<file path="src/rtl/mystic_l1_port_arbiter.sv">
// mystic_l1_port_arbiter: shares one L1 memory port between the fetch and load/store requesters.
// Define MYSTIC_ARB_RR_EN for round-robin arbitration; otherwise data has fixed priority over fetch.
module mystic_l1_port_arbiter #(
    parameter int ADDR_W = 32,
    parameter int DATA_W = 64
) (
    input  logic                  clk_i,
    input  logic                  rst_i,
    input  logic                  if_req_i,
    input  logic [ADDR_W-1:0]     if_addr_i,
    output logic [31:0]           if_rdata_o,
    output logic                  if_ready_o,
    input  logic                  d_read_i,
    input  logic                  d_write_i,
    input  logic [ADDR_W-1:0]     d_addr_i,
    input  logic [DATA_W-1:0]     d_wdata_i,
    input  logic [DATA_W/8-1:0]   d_wstrb_i,
    output logic [DATA_W-1:0]     d_rdata_o,
    output logic                  d_ready_o,
    output logic                  mem_req_o,
    output logic                  mem_we_o,
    output logic [ADDR_W-1:0]     mem_addr_o,
    output logic [DATA_W-1:0]     mem_wdata_o,
    output logic [DATA_W/8-1:0]   mem_wstrb_o,
    input  logic [DATA_W-1:0]     mem_rdata_i,
    input  logic                  mem_ack_i,
    output logic                  busy_o,
    output logic                  viol_o
);
    localparam int STRB_W = DATA_W / 8;
    localparam logic [1:0] ST_IDLE    = 2'd0;
    localparam logic [1:0] ST_IF_XFER = 2'd1;
    localparam logic [1:0] ST_D_XFER  = 2'd2;

    logic [1:0]        state_r;
    logic              if_vld_r;
    logic [ADDR_W-1:0] if_addr_r;
    logic              d_vld_r;
    logic              d_we_r;
    logic [ADDR_W-1:0] d_addr_r;
    logic [DATA_W-1:0] d_wdata_r;
    logic [STRB_W-1:0] d_wstrb_r;

    logic              mem_req_r, mem_we_r;
    logic [ADDR_W-1:0] mem_addr_r;
    logic [DATA_W-1:0] mem_wdata_r;
    logic [STRB_W-1:0] mem_wstrb_r;
    logic              if_ready_r, d_ready_r, busy_r, viol_r;
    logic [31:0]       if_rdata_r;
    logic [DATA_W-1:0] d_rdata_r;

    logic              d_req_s, if_take_s, d_take_s, viol_s;
    logic              if_cand_s, d_cand_s, issue_s, grant_d_s;
    logic              if_done_s, d_done_s, busy_s;
    logic [ADDR_W-1:0] if_addr_eff_s, d_addr_eff_s;
    logic              d_we_eff_s;
    logic [DATA_W-1:0] d_wdata_eff_s;
    logic [STRB_W-1:0] d_wstrb_eff_s;

`ifdef MYSTIC_ARB_RR_EN
    logic              last_d_r;
`endif

    // Request acceptance, violation detection and winner selection; a request arriving
    // in an IDLE cycle competes immediately so the port is driven on the very next cycle.
    always_comb begin
        d_req_s   = d_read_i | d_write_i;
        if_take_s = if_req_i & ~if_vld_r;
        d_take_s  = d_req_s & ~d_vld_r;
        viol_s    = (if_req_i & if_vld_r) | (d_req_s & d_vld_r) | (d_read_i & d_write_i);
        if_cand_s = if_vld_r | if_take_s;
        d_cand_s  = d_vld_r | d_take_s;
        if (if_vld_r) begin
            if_addr_eff_s = if_addr_r;
        end else begin
            if_addr_eff_s = if_addr_i;
        end
        if (d_vld_r) begin
            d_we_eff_s    = d_we_r;
            d_addr_eff_s  = d_addr_r;
            d_wdata_eff_s = d_wdata_r;
            d_wstrb_eff_s = d_wstrb_r;
        end else begin
            d_we_eff_s    = d_write_i;
            d_addr_eff_s  = d_addr_i;
            d_wdata_eff_s = d_wdata_i;
            d_wstrb_eff_s = d_wstrb_i;
        end
        issue_s   = (state_r == ST_IDLE) & (if_cand_s | d_cand_s);
        if_done_s = (state_r == ST_IF_XFER) & mem_ack_i;
        d_done_s  = (state_r == ST_D_XFER) & mem_ack_i;
`ifdef MYSTIC_ARB_RR_EN
        grant_d_s = d_cand_s & (~if_cand_s | ~last_d_r);
`else
        grant_d_s = d_cand_s;
`endif
        busy_s    = (if_vld_r & ~if_done_s) | if_take_s | (d_vld_r & ~d_done_s) | d_take_s;
    end

    // Pending slots: loaded by an accepted pulse, cleared by the acknowledge of their transaction.
    always_ff @(posedge clk_i) begin
        if (rst_i) begin
            if_vld_r  <= 1'b0;
            if_addr_r <= '0;
            d_vld_r   <= 1'b0;
            d_we_r    <= 1'b0;
            d_addr_r  <= '0;
            d_wdata_r <= '0;
            d_wstrb_r <= '0;
        end else begin
            if (if_done_s) begin
                if_vld_r <= 1'b0;
            end else if (if_take_s) begin
                if_vld_r  <= 1'b1;
                if_addr_r <= if_addr_i;
            end
            if (d_done_s) begin
                d_vld_r <= 1'b0;
            end else if (d_take_s) begin
                d_vld_r   <= 1'b1;
                d_we_r    <= d_write_i;
                d_addr_r  <= d_addr_i;
                d_wdata_r <= d_wdata_i;
                d_wstrb_r <= d_wstrb_i;
            end
        end
    end

    // Port FSM: issue from IDLE, hold every mem_* output stable until acknowledged.
    always_ff @(posedge clk_i) begin
        if (rst_i) begin
            state_r     <= ST_IDLE;
            mem_req_r   <= 1'b0;
            mem_we_r    <= 1'b0;
            mem_addr_r  <= '0;
            mem_wdata_r <= '0;
            mem_wstrb_r <= '0;
        end else begin
            case (state_r)
                ST_IDLE: begin
                    if (issue_s && grant_d_s) begin
                        state_r     <= ST_D_XFER;
                        mem_req_r   <= 1'b1;
                        mem_we_r    <= d_we_eff_s;
                        mem_addr_r  <= d_addr_eff_s;
                        mem_wdata_r <= d_wdata_eff_s;
                        mem_wstrb_r <= d_we_eff_s ? d_wstrb_eff_s : {STRB_W{1'b0}};
                    end else if (issue_s) begin
                        state_r     <= ST_IF_XFER;
                        mem_req_r   <= 1'b1;
                        mem_we_r    <= 1'b0;
                        mem_addr_r  <= if_addr_eff_s;
                        mem_wstrb_r <= '0;
                    end
                end
                ST_IF_XFER, ST_D_XFER: begin
                    if (mem_ack_i) begin
                        state_r   <= ST_IDLE;
                        mem_req_r <= 1'b0;
                    end
                end
                default: begin
                    state_r   <= ST_IDLE;
                    mem_req_r <= 1'b0;
                end
            endcase
        end
    end

`ifdef MYSTIC_ARB_RR_EN
    // Last-grant pointer; resets to fetch-last so the first collision goes to data.
    always_ff @(posedge clk_i) begin
        if (rst_i) begin
            last_d_r <= 1'b0;
        end else if (issue_s) begin
            last_d_r <= grant_d_s;
        end
    end
`endif

    // Response pulses, returned data and status flags.
    always_ff @(posedge clk_i) begin
        if (rst_i) begin
            if_ready_r <= 1'b0;
            d_ready_r  <= 1'b0;
            if_rdata_r <= '0;
            d_rdata_r  <= '0;
            busy_r     <= 1'b0;
            viol_r     <= 1'b0;
        end else begin
            if_ready_r <= if_done_s;
            d_ready_r  <= d_done_s;
            busy_r     <= busy_s;
            viol_r     <= viol_s;
            if (if_done_s) begin
                if_rdata_r <= if_addr_r[2] ? mem_rdata_i[63:32] : mem_rdata_i[31:0];
            end
            if (d_done_s && !d_we_r) begin
                d_rdata_r <= mem_rdata_i;
            end
        end
    end

    assign mem_req_o   = mem_req_r;
    assign mem_we_o    = mem_we_r;
    assign mem_addr_o  = mem_addr_r;
    assign mem_wdata_o = mem_wdata_r;
    assign mem_wstrb_o = mem_wstrb_r;
    assign if_ready_o  = if_ready_r;
    assign if_rdata_o  = if_rdata_r;
    assign d_ready_o   = d_ready_r;
    assign d_rdata_o   = d_rdata_r;
    assign busy_o      = busy_r;
    assign viol_o      = viol_r;
endmodule

</file>
<file path="config.mk">
export PLATFORM = asap7
export DESIGN_NAME = mystic_l1_port_arbiter
export DESIGN_NICKNAME = d
export VERILOG_FILES = /design/src/rtl/mystic_l1_port_arbiter.sv
export SDC_FILE = /design/constraint.sdc
export NUM_CORES = 1
export LEC_CHECK = 0
export ABC_AREA = 0
export BUFFER_PORTS_ARGS = -buffer_cell BUFx2_ASAP7_75t_R
export CELL_PAD_IN_SITES_DETAIL_PLACEMENT = 1
export CELL_PAD_IN_SITES_GLOBAL_PLACEMENT = 2
export CORE_ASPECT_RATIO = 0.75
export CORE_MARGIN = 1.5
export CORE_UTILIZATION = 38
export CORNER = TC
export CTS_BUF_LIST = BUFx8_ASAP7_75t_R BUFx16f_ASAP7_75t_R
export CTS_CLUSTER_DIAMETER = 40
export DETAILED_ROUTE_END_ITERATION = 12
export GPL_ROUTABILITY_DRIVEN = 0
export PLACE_DENSITY = 0.88
export SETUP_SLACK_MARGIN = 15.0
export SLEW_MARGIN = 0
export SYNTH_ARGS = -nofsm -noshare
export SYNTH_HDL_FRONTEND = slang
export SYNTH_SLANG_ARGS = --single-unit
</file>
<file path="constraint.sdc">
# times in ps, capacitances in fF
create_clock -name clk_i -period 730 [get_ports clk_i]
set_input_delay 36.5 -clock clk_i [delete_from_list [all_inputs] [get_ports clk_i]]
set_output_delay 36.5 -clock clk_i [all_outputs]
set_load 2 [all_outputs]
</file>
# Yosys cells after proc, flatten, opt, wreduce, memory -nomap -nowiden

Index checks and enable logic that the tools add are counted.

Memories: 0
Bits in read-only memories: 0
Bits in latches: 0
Bits in writable memories: 0
Input port bits: 206
Register bits: 347
Output and inout bits: 206

Equality and inequality tests: 4
Reductions and logical operators: 13
Multiplexer cells: 21
Bitwise gates (word level): 23
Shift operators: 0
$add $sub $neg: 0
Divide/modulo/power cells: 0
Order comparisons: 0
Multiply operators: 0

Operators by type and width:

| operator                                              | count |
|---|---|
| 2-to-1 mux 32 bit                                     | 5 |
| 2-to-1 mux 64 bit                                     | 1 |
| 2-to-1 mux 8 bit                                      | 4 |
| bitwise AND 1 bit                                     | 10 |
| AND reduction 2 bit                                   | 5 |
| OR 1 bit                                              | 9 |
| 2-to-1 mux 1 bit                                      | 6 |
| 2-to-1 mux 2 bit                                      | 3 |
| OR reduction 2 bit                                    | 3 |
| inverter 1 bit                                        | 4 |
| one-hot mux 2 bit (2 select lines)                    | 1 |
| inequality test 3 x 2 -> 1 bit, second input constant | 1 |
| equality test 2 x 1 -> 1 bit, second input constant   | 1 |
| equality test 2 bit, second input constant            | 1 |
| logical AND 1 bit                                     | 2 |
| zero test 2 bit                                       | 1 |
| inequality test 2 bit, second input constant          | 1 |
| one-hot mux 1 bit (2 select lines)                    | 1 |
| nonzero test 2 bit                                    | 1 |
| zero test 1 bit                                       | 1 |

# Logic depth before layout (Yosys ltp)

Gate-level depths: netlist of the first run.

Depth in word-level cells: 8
Mapped depth: 9
Depth with buffers taken out: 5

# Least setup slack after synthesis of the first run

OpenSTA, ideal clock, no wires.

Path kind: register -> register
From: register state_r[1]
To: register d_addr_r[2]
Buffers on the path: 4
Library setup time: 20.1 ps
Setup slack: 466.7 ps
Data required time: 709.9 ps
Period minus slack after synthesis: 263.3 ps
Arrival: 243.2 ps
Cell stages (with the launch flop): 9
Cell sequence: DFFHQNx1 -> BUFx6f -> INVx1 -> AND3x2 -> OR3x1 -> BUFx3 -> BUFx6f -> BUFx2 -> OA211x2

Longest elaborated chain between the ends: 4

Ends and longest elaborated chain:

| item                                 | line | RTL |
|---|---|---|
| from (decl)                          | 35   | `logic [1:0] state_r;` |
| from (signal assigned)               | 132  | `state_r <= ST_IDLE;` |
| from (signal assigned)               | 142  | `state_r <= ST_D_XFER;` |
| from (signal assigned)               | 149  | `state_r <= ST_IF_XFER;` |
| equality test 2 bit                  | 91   | `d_done_s = (state_r == ST_D_XFER) & mem_ack_i;` |
| bitwise AND 1 bit                    | 91   |  |
| inverter 1 bit (no source line)      | --   |  |
| AND reduction 2 bit (no source line) | --   |  |
| to (signal assigned)                 | 122  | `d_addr_r <= d_addr_i;` |
| to (decl)                            | 40   | `logic [ADDR_W-1:0] d_addr_r;` |

No other way between the ends.
A chain may end at the register's enable or synchronous reset.

# Worst setup path in the final report of the first run

From: register d_vld_r
To: register mem_addr_r[18] (netlist: mem_addr_o[18])

Longest elaborated chain between the ends: 8
Elaborated cells on any way between the ends: 10
Classes of those cells: 2 x mux; 5 x bitwise; 3 x reduce/logical

Ends and longest elaborated chain:

| item                                 | line | RTL |
|---|---|---|
| from (decl)                          | 38   | `logic d_vld_r;` |
| from (signal assigned)               | 105  | `d_vld_r <= 1'b0;` |
| from (signal assigned)               | 118  | `d_vld_r <= 1'b0;` |
| from (signal assigned)               | 120  | `d_vld_r <= 1'b1;` |
| inverter 1 bit                       | 69   | `d_take_s = d_req_s & ~d_vld_r;` |
| bitwise AND 1 bit                    | 69   |  |
| OR 1 bit                             | 72   | `d_cand_s = d_vld_r \| d_take_s;` |
| OR 1 bit                             | 89   | `issue_s = (state_r == ST_IDLE) & (if_cand_s \| d_cand_s);` |
| bitwise AND 1 bit                    | 89   |  |
| logical AND 1 bit                    | 141  | `if (issue_s && grant_d_s) begin` |
| nonzero test 2 bit (no source line)  | --   |  |
| AND reduction 2 bit (no source line) | --   |  |
| to (signal assigned)                 | 145  | `mem_addr_r <= d_addr_eff_s;` |
| to (signal assigned)                 | 152  | `mem_addr_r <= if_addr_eff_s;` |
| to (decl)                            | 45   | `logic [ADDR_W-1:0] mem_addr_r;` |

Several ways; a longest one is shown, not always the timed one.

==> metrics.csv, run 1 <==
metric,value,unit
status,completed,
Clock Sinks,347,
mapped cell area,229,um^2
fillers,4028,
Overall Global Routing Usage,10.7,%
crit path cell chain,AO31x2 > BUFx3 > OA211x2 > OR3x1 > OA211x2,
M4 wire len,726,um
Ports,412,
vias in the first global route,18500,
pin count of the biggest net entering global routing,172,
sw power,431,uW
M3 WL post-DR,3.26,mm
Final TNS setup,0,ps
postcts setup bufs,0,
cell count after synthesis,1713,
initial cell density of the core,38.5,%
Vias,19400,
Tmin final,475,ps
fmax,2110,MHz
total wire length,7.06,mm
hold_buf cts,406,
M2 Wirelength,2.74,mm
first-pass GRT wire length,10.6,mm
Logic pwr share,25.7,%
Int Pwr,1.05,mW
later-pin clock latency in the skew report,95,ps
share of layout cells above drive strength 1,53.4,%
CP endpoint kind,flip-flop,
Synth top area share,44.1,%
slew at the pin with the worst max-slew slack,284,ps
cell row count,78,
Max transition margin,11.3,%
critical path's slowest cell,DFFHQNx3,
synth top area cells,"DFFHQNx1 44%, OA211x2 20%, NAND2x1 11%",
R2R setup slack,255,ps
Final Skew,11.7,ps
"Seq/Total Area, Yosys",44.1,%
crit-path max FO,61,
switching share of power,29.0,%
Util after Layout,49.0,%
IO buf count,411,
H-tree depth,1,
Crit Path Class,reg -> reg,
setup violators final,0,
syn avg cell area,0.134,um^2
Startpoint Class,flip-flop,
CP max stage delay,134,ps
WP data arrival,558,ps
worst hold path class,in -> reg,
Seq. cell area,101,um^2
post-cts resize count,0,
DR vias/cell,7.40,
most frequent CP cell,OA211x2,
core area,596,um^2
Ys Warns,1,
die area,761,um^2
ANT cells,0,
Num CTS Buffers,20,
remaining antenna violation count after routing,0,
number of synthesized register bits,347,
max_cap viols,0,
Worst Path Required,813,ps
CTS tree,built,
Seq pwr share,45.8,%
Leak,247,nW
P&R area growth vs syn,27.4,%
drt drc,0,
Synthesized Nets,1919,
Die Span X,31.4,um
initial drt markers,497,
Final Hold Fails,0,
WP buf/inv,1,
DR WL/cell,2.70,um
remaining global-route overflow,0,
root buf cell,BUFx8,
Final Cycle Share,65.0,%
Clock Power Share,28.5,%
clk buf depth,3,
critical path's top delay family,compound AO/OA/AOI/OAI gates,
Worst VDD drop,2.50,mV
DIE HEIGHT,24.3,um
Max Slew Vio Count,0,
Pwr Density,5080,nW/um^2
nets,2613,
post-synth cell types,24,
"Reg clk slew, reported paths",18,ps
DP HPWL,4.34,mm
RSZ-0062 raised after global routing,no,
First-pass DRT Iterations,6,
total power,1.49,mW
cell taking the most area after synthesis,DFFHQNx1,
Multi-input gate area,104,um^2
[synthesized netlist by cell type]
cell type and instances:
AO31x2 1, OR3x1 37, INVx3 1, AO21x1 76, AND5x1 1, OA31x2 1
AND3x2 1, OA21x2 9, BUFx4f 1, MAJx2 1, BUFx3 18, OAI21x1 1
AO32x1 8, DFFHQNx1 347, BUFx6f 10, BUFx2 134, OA211x2 392, AND2x4 1
NAND2x1 300, AND3x1 7, AND2x2 11, AOI211x1 96, INVx1 246, NOR2x1 13
[routing by layer]
| metal | GRT usage, % | share of wire [%] | up-vias |
|---|---|---|---|
| M7 | 0 | 0 | - |
| M6 | 0 | 0 | 2 |
| M5 | 2.62 | 4.7 | 4 |
| M4 | 3.82 | 10 | 272 |
| M3 | 21.2 | 46 | 1181 |
| M2 | 24.6 | 39 | 10600 |
| M1 | - | - | 7268 |
[worst reg2reg max path, stage delays in order, from the launching register on]
cell      delay, ps
DFFHQNx3        134
AO31x2           62
BUFx3            50
OA211x2         159
OR3x1            30
OA211x2          35
[final timing paths]
path                                 startpoint              end  cells after the start
worst max-delay path                    d_vld_r   mem_addr_o[18]                      5
worst min-delay path             mem_rdata_i[6]    if_rdata_o[6]                      5
worst max register to register          d_vld_r   mem_addr_o[18]                      5
worst min register to register  mem_wdata_o[10]  mem_wdata_o[10]                      1
[cell usage in the layout (no fill, tap or decap)]
cell type  synthesis  routed
OAI21x1            1       1
AO31x2             1       1
AND3x1             7       7
OR3x1             37      37
INVx4              0       1
BUFx4              0       1
INVx1            246     246
BUFx3             18      12
AND5x1             1       1
DFFHQNx1         347     344
OA21x2             9       9
INVx3              1       5
BUFx16f            0      20
AOI211x1          96      96
AO32x1             8       8
OA211x2          392     392
BUFx8              0       6
INVx2              0       5
BUFx24             0       1
BUFx2            134     816
NOR2x1            13      13
MAJx2              1       1
AND2x2            11      11
DFFHQNx2           0       2
BUFx10             0       2
NAND2x1          300     300
AO21x1            76      76
BUFx6f            10       3
AND3x2             1       1
DFFHQNx3           0       1
OA31x2             1       1
AND2x4             1       1
[kinds of logic (layout without fill, tap and decap cells)]
family / Yosys count / after routing / share of synthesized area, %
AO/OA/AOI/OAI: 584 / 584 / 31.2
adder cells (fa/ha/maj): 1 / 1 / 0.0572
buffers and inverters: 410 / 1118 / 10.4
flip-flops: 347 / 347 / 44.1
AND/OR/NAND/NOR: 371 / 371 / 14.2
[state kept, by name, summed over array words and instances, names as in the netlist, 2 cells and up]
name	count
d_wdata_r	64
mem_wdata_o	64
mem_wstrb_o	8
d_addr_r	32
d_rdata_o	64
d_wstrb_r	8
if_addr_r	32
mem_addr_o	32
if_rdata_o	32
state_r	2
[power groups by stage]
stage,Combinational [mW],Clock (mW),Sequential (mW)
4_1_cts,0.377,0.427,0.681
3_3_place_gp,0.335,0,0.698
3_5_place_dp,0.338,0,0.698
5_1_grt,0.399,0.444,0.682
2_1_floorplan,0.262,0,0.691
6_report,0.381,0.424,0.680
[cell type report]
type	count	area share [%]
clock buffers	26	2.56
flip-flops and latches	347	34.7
clock inverters	10	0.210
well taps	196	1.96
repair buffers	835	21.2
inverters	247	3.73
multi-input cells	956	35.7
[through the flow]
stage | hold slack, ps | area, um^2 | worst slack (ps) | instances
6_report | 5.81 | 292 | 255 | 2617
5_1_grt | 0.595 | 292 | 250 | 2617
3_3_place_gp | 58.0 | 254 | 278 | 2174
4_1_cts | 0.349 | 292 | 276 | 2616
2_1_floorplan | 55.9 | 229 | 467 | 1713
3_5_place_dp | 57.8 | 254 | 276 | 2174
Power figures use the tool's default switching activity.
==> run 2, diff against run 1 <==
--- a/config.mk
+++ b/config.mk
@@ -5,19 +5,19 @@
 export SDC_FILE = /design/constraint.sdc
 export NUM_CORES = 1
 export LEC_CHECK = 0
-export ABC_AREA = 0
+export ABC_AREA = 1
 export BUFFER_PORTS_ARGS = -buffer_cell BUFx2_ASAP7_75t_R
 export CELL_PAD_IN_SITES_DETAIL_PLACEMENT = 1
 export CELL_PAD_IN_SITES_GLOBAL_PLACEMENT = 2
 export CORE_ASPECT_RATIO = 0.75
 export CORE_MARGIN = 1.5
-export CORE_UTILIZATION = 38
+export CORE_UTILIZATION = 35
 export CORNER = TC
 export CTS_BUF_LIST = BUFx8_ASAP7_75t_R BUFx16f_ASAP7_75t_R
 export CTS_CLUSTER_DIAMETER = 40
 export DETAILED_ROUTE_END_ITERATION = 12
 export GPL_ROUTABILITY_DRIVEN = 0
-export PLACE_DENSITY = 0.88
+export PLACE_DENSITY = 0.82
 export SETUP_SLACK_MARGIN = 15.0
 export SLEW_MARGIN = 0
 export SYNTH_ARGS = -nofsm -noshare
==> constraint.sdc (replaced) <==
# times in ps, capacitances in fF
create_clock -name clk_i -period 460 [get_ports clk_i]
set_input_delay 23 -clock clk_i [delete_from_list [all_inputs] [get_ports clk_i]]
set_output_delay 23 -clock clk_i [all_outputs]
set_load 2 [all_outputs]
==> metrics.csv, run 2 <==
metric,value,unit
status,completed,
"Seq/Total Area, Yosys",41.3,%
"commonest cells after routing, fill and taps aside","957 x BUFx2, 345 x DFFHQNx1, 249 x NOR2x1, 237 x AOI21x1, 216 x INVx1",
WP buf/inv,2,
Final Cycle Share,91.0,%
nets,2982,
Startpoint Class,flip-flop,
Crit Path Class,reg -> reg,
Max transition margin,6.81,%
initial drt markers,275,
total wire length,7.08,mm
DR vias/cell,6.63,
Ports,412,
share of layout cells above drive strength 1,49.5,%
root buf cell,BUFx8,
First-pass DRT Iterations,4,
Clock Sinks,347,
WHS Endpoint,mem_addr_o[0],
remaining global-route overflow,0,
setup violators final,0,
H-tree depth,1,
final std cells w/o fill,3001,
Final Skew,9.51,ps
cell taking the most area after synthesis,DFFHQNx1,
Tmin final,419,ps
Final TNS setup,0,ps
ANT cells,0,
core area,692,um^2
placed instance count,2417,
CP max stage delay,102,ps
vias in the first global route,19700,
leading cell types by count after synthesis,"347 x DFFHQNx1, 249 x NOR2x1, 237 x AOI21x1",
P&R area growth vs syn,30.1,%
Synthesized Nets,2120,
cell row count,84,
critical path's slowest cell,DFFHQNx3,
cell count after synthesis,1914,
DR WL/cell,2.36,um
Synth top area share,41.3,%
drt drc,0,
later-pin clock latency in the skew report,92,ps
mapped cell area,245,um^2
critical path's top delay family,flip-flops,
DP HPWL,4.85,mm
syn avg cell area,0.128,um^2
synth top area cells,"DFFHQNx1 41%, AOI21x1 11%, NOR2x1 8.9%",
"most common cell after layout, fill and taps aside",BUFx2,
Overall Global Routing Usage,9.54,%
Util after Layout,46.1,%
Worst Path Required,539,ps
remaining antenna violation count after routing,0,
"Reg clk slew, reported paths",18,ps
Pwr Density,7500,nW/um^2
Reg-to-Reg Start,d_vld_r,
CP endpoint kind,flip-flop,
reg2reg path depth,6,
Vias,19900,
worst hold path depth,5,
crit path cell chain,NAND2x2 > AND2x2 > INVx6 > BUFx6f > OAI21x1 > AOI21x1,
Ys Warns,1,
RSZ-0062 raised after global routing,no,
slew at the pin with the worst max-slew slack,298,ps
fillers,4744,
Die Span X,33.6,um
DIE HEIGHT,25.9,um
number of synthesized register bits,347,
die area,870,um^2
initial cell density of the core,35.4,%
WP data arrival,498,ps
max_cap viols,0,
Worst VDD drop,3.21,mV
Num CTS Buffers,21,
clk buf depth,3,
HP Start,if_addr_i[0],
R2R setup slack,41,ps
pin count of the biggest net entering global routing,103,
"count leader, synth",DFFHQNx1,
top_reg_cell synth,DFFHQNx1,
post-cts resize count,0,
crit-path max FO,64,
Final Hold Fails,0,
post-synth cell types,25,
fmax,2390,MHz
Synth async-reset ratio,0,%
first-pass GRT wire length,10.7,mm
worst hold path class,in -> reg,
Max Slew Vio Count,0,
CTS tree,built,
Leak,281,nW
Crit Reg-Reg Endpoint,mem_wdata_o[25],
IO buf count,411,
## run 2: logic make-up (layout without fill, tap and decap cells)
logic type	count (synthesis)	count (layout)	share of synthesized area [%]
compound gates	745	745	32.4
simple gates	453	453	16.6
buf+inv	369	1245	9.73
flops	347	347	41.3
## run 2: through the flow
step	power (mW)	hold slack (ps)	area [um^2]	setup WS (ps)
CTS	2.40	-28.2	315	83.7
detailed placement	1.67	51.7	271	93.7
finish	2.39	3.27	319	41.2
floorplan	1.55	33.8	245	203
global route	2.47	0.0101	319	28.4
global placement	1.67	51.5	271	96.6
## run 2: how the worst max path moves through the flow
stage | startpoint | end | slack (ps) | cells after the start
floorplan | state_r[1] | mem_wdata_o[39] | 203 | 9
global placement | d_vld_r | mem_wdata_o[16] | 97 | 6
detailed placement | d_vld_r | mem_wdata_o[15] | 94 | 6
CTS | d_vld_r | mem_wdata_o[25] | 84 | 6
global route | d_vld_r | mem_wdata_o[24] | 28 | 6
finish | d_vld_r | mem_wdata_o[25] | 41 | 6
## run 2: layout make-up
| class | instances | area, um^2 | share of cell area [%] |
|---|---|---|---|
| multi-input combinational | 1198 | 120 | 37.6 |
| inverter | 218 | 9.68 | 3.04 |
| clock buffer | 24 | 6.82 | 2.14 |
| clock inverter | 13 | 0.977 | 0.306 |
| timing repair buffer | 990 | 73.9 | 23.2 |
| sequential | 347 | 101 | 31.8 |
| tap | 211 | 6.15 | 1.93 |
## run 2: power breakdown
group	leakage, nW	internal, mW	total, mW	switching (mW)
Combinational	191	0.308	0.662	0.354
Sequential	78.0	1.01	1.07	0.0578
Clock	11.7	0.323	0.661	0.337
## run 2: timing repair
item	CTS	global route
setup buffers	0	0
hold endpoints to repair	346	52
hold buffers	493	54
## run 2: worst reg2reg max path, stage by stage (launching register included)
cell      delay, ps
DFFHQNx3        102
NAND2x2          43
AND2x2           39
INVx6            21
BUFx6f          151
OAI21x1          38
AOI21x1          12
## run 2: metal layers
layer  global-route usage [%]  up-vias  share of wire [%]  routed length, um
M6                          0        0                  0                  0
M5                       3.59        2                6.4                455
M3                       19.9      872                 49               3470
M2                       20.3    10800                 38               2660
M4                       2.54      389                6.9                490
M7                          0        -                  0                  0
M1                          -     7898                  -                  -
==> run 3, diff against run 2 <==
--- a/config.mk
+++ b/config.mk
@@ -13,7 +13,6 @@
 export CORE_MARGIN = 1.5
 export CORE_UTILIZATION = 35
 export CORNER = TC
-export CTS_BUF_LIST = BUFx8_ASAP7_75t_R BUFx16f_ASAP7_75t_R
 export CTS_CLUSTER_DIAMETER = 40
 export DETAILED_ROUTE_END_ITERATION = 12
 export GPL_ROUTABILITY_DRIVEN = 0
==> metrics.csv, run 3 (synthesis results as in run 2) <==
metric,value,unit
status,completed,
Crit Reg-Reg Endpoint,mem_wdata_o[25],
Vias,19900,
final std cells w/o fill,3002,
DR WL/cell,2.36,um
sw power,749,uW
Final Cycle Share,90.8,%
Final Hold Fails,0,
Max transition margin,7.46,%
crit-path max FO,64,
WHS Endpoint,mem_addr_o[16],
drt drc,0,
ANT cells,0,
Die Span X,33.6,um
DP HPWL,4.85,mm
Worst Path Required,540,ps
fmax,2390,MHz
CP endpoint kind,flip-flop,
clk buf depth,3,
Seq pwr share,44.0,%
DIE HEIGHT,25.9,um
root buf cell,BUFx8,
Logic pwr share,27.3,%
remaining global-route overflow,0,
Max Slew Vio Count,0,
DR vias/cell,6.63,
Pwr Density,7600,nW/um^2
M3 Usage GRT,19.9,%
Startpoint Class,flip-flop,
nets,2983,
Ports,412,
GR M2 Demand/Resource,20.2,%
M4 Use GR,2.57,%
initial cell density of the core,35.4,%
Crit Path Class,reg -> reg,
Num CTS Buffers,21,
HP Start,d_addr_i[16],
RSZ-0062 raised after global routing,no,
Worst Setup SP,d_vld_r,
initial drt markers,283,
Util after Layout,46.2,%
setup violators final,0,
IO buf count,411,
Final Hold Slack,3.69,ps
core area,692,um^2
gr busiest metal,M2,
Int Pwr,1.68,mW
Final TNS setup,0,ps
"most common cell after layout, fill and taps aside",BUFx2,
P&R area growth vs syn,30.4,%
postcts setup bufs,0,
total power,2.43,mW
WP data arrival,498,ps
switching share of power,30.9,%
CTS tree,built,
Reg-to-Reg Start,d_vld_r,
slew at the pin with the worst max-slew slack,296,ps
Clock Power Share,28.7,%
share of layout cells above drive strength 1,49.6,%
"commonest cells after routing, fill and taps aside","960 x BUFx2, 345 x DFFHQNx1, 249 x NOR2x1, 237 x AOI21x1, 214 x INVx1",
R2R setup slack,42,ps
placed instance count,2417,
Final Skew,9.81,ps
remaining antenna violation count after routing,0,
cell row count,84,
later-pin clock latency in the skew report,92,ps
die area,870,um^2
vias in the first global route,19700,
Overall Global Routing Usage,9.55,%
first-pass GRT wire length,10.7,mm
"Reg clk slew, reported paths",17,ps
worst hold path class,in -> reg,
total wire length,7.07,mm
Leak,282,nW
Clock Sinks,347,
Worst VDD drop,3.22,mV
H-tree depth,1,
reg2reg path depth,6,
Tmin final,418,ps
First-pass DRT Iterations,4,
worst hold path depth,5,
pin count of the biggest net entering global routing,103,
max_cap viols,0,
## run 3: cell types whose count changed in the layout (fill, tap and decap cells not counted)
cell,before,now
BUFx10,5,10
BUFx8,6,3
BUFx2,957,960
BUFx4f,1,4
INVx1,216,214
INVx2,7,2
## run 3: through the flow
step	setup slack [ps]	instance area [um^2]
final	42.4	319
after CTS	83.7	315
after global placement	96.6	271
after detailed placement	93.7	271
after floorplan	203	245
after global routing	28.5	319
## run 3: layer usage
layer	vias to the layer above	wire [um]
M1	7900	-
M2	10700	2650
M3	866	3460
M4	395	486
M5	4	472
M6	0	0
M7	-	0
## run 3: power by group through the flow
stage	combinational [mW]	clock [mW]	sequential, mW
after floorplan	0.460	0	1.09
after global placement	0.568	0	1.10
after detailed placement	0.574	0	1.10
after CTS	0.655	0.709	1.07
after global routing	0.698	0.734	1.07
final	0.662	0.697	1.07
## run 3: worst max path at each step
| stage | end | slack, ps | cells past startpoint |
|---|---|---|---|
| global route | mem_wdata_o[24] | 29 | 6 |
| global placement | mem_wdata_o[16] | 97 | 6 |
| CTS | mem_wdata_o[25] | 84 | 6 |
| detailed placement | mem_wdata_o[15] | 94 | 6 |
| floorplan | mem_wdata_o[39] | 203 | 9 |
| finish | mem_wdata_o[25] | 42 | 6 |
## run 3: cell type report
class	instances	area (um^2)
inverter	218	9.68
clock buffer	31	7.81
multi-input combinational	1198	120
sequential	347	101
tap	211	6.15
fill	4723	372
timing repair buffer	991	74.0
clock inverter	6	0.598
## run 3: worst max-delay path: stages (launching register included)
cell and delay, ps:
DFFHQNx3 102, NAND2x2 41, AND2x2 39, INVx6 20, BUFx6f 72, OAI21x1 24, AOI21x1 12
## run 3: repair_timing
action                    4_1_cts  5_1_grt
hold endpoints to repair      346       55
hold buffers                  492       56
resized for setup               0        0
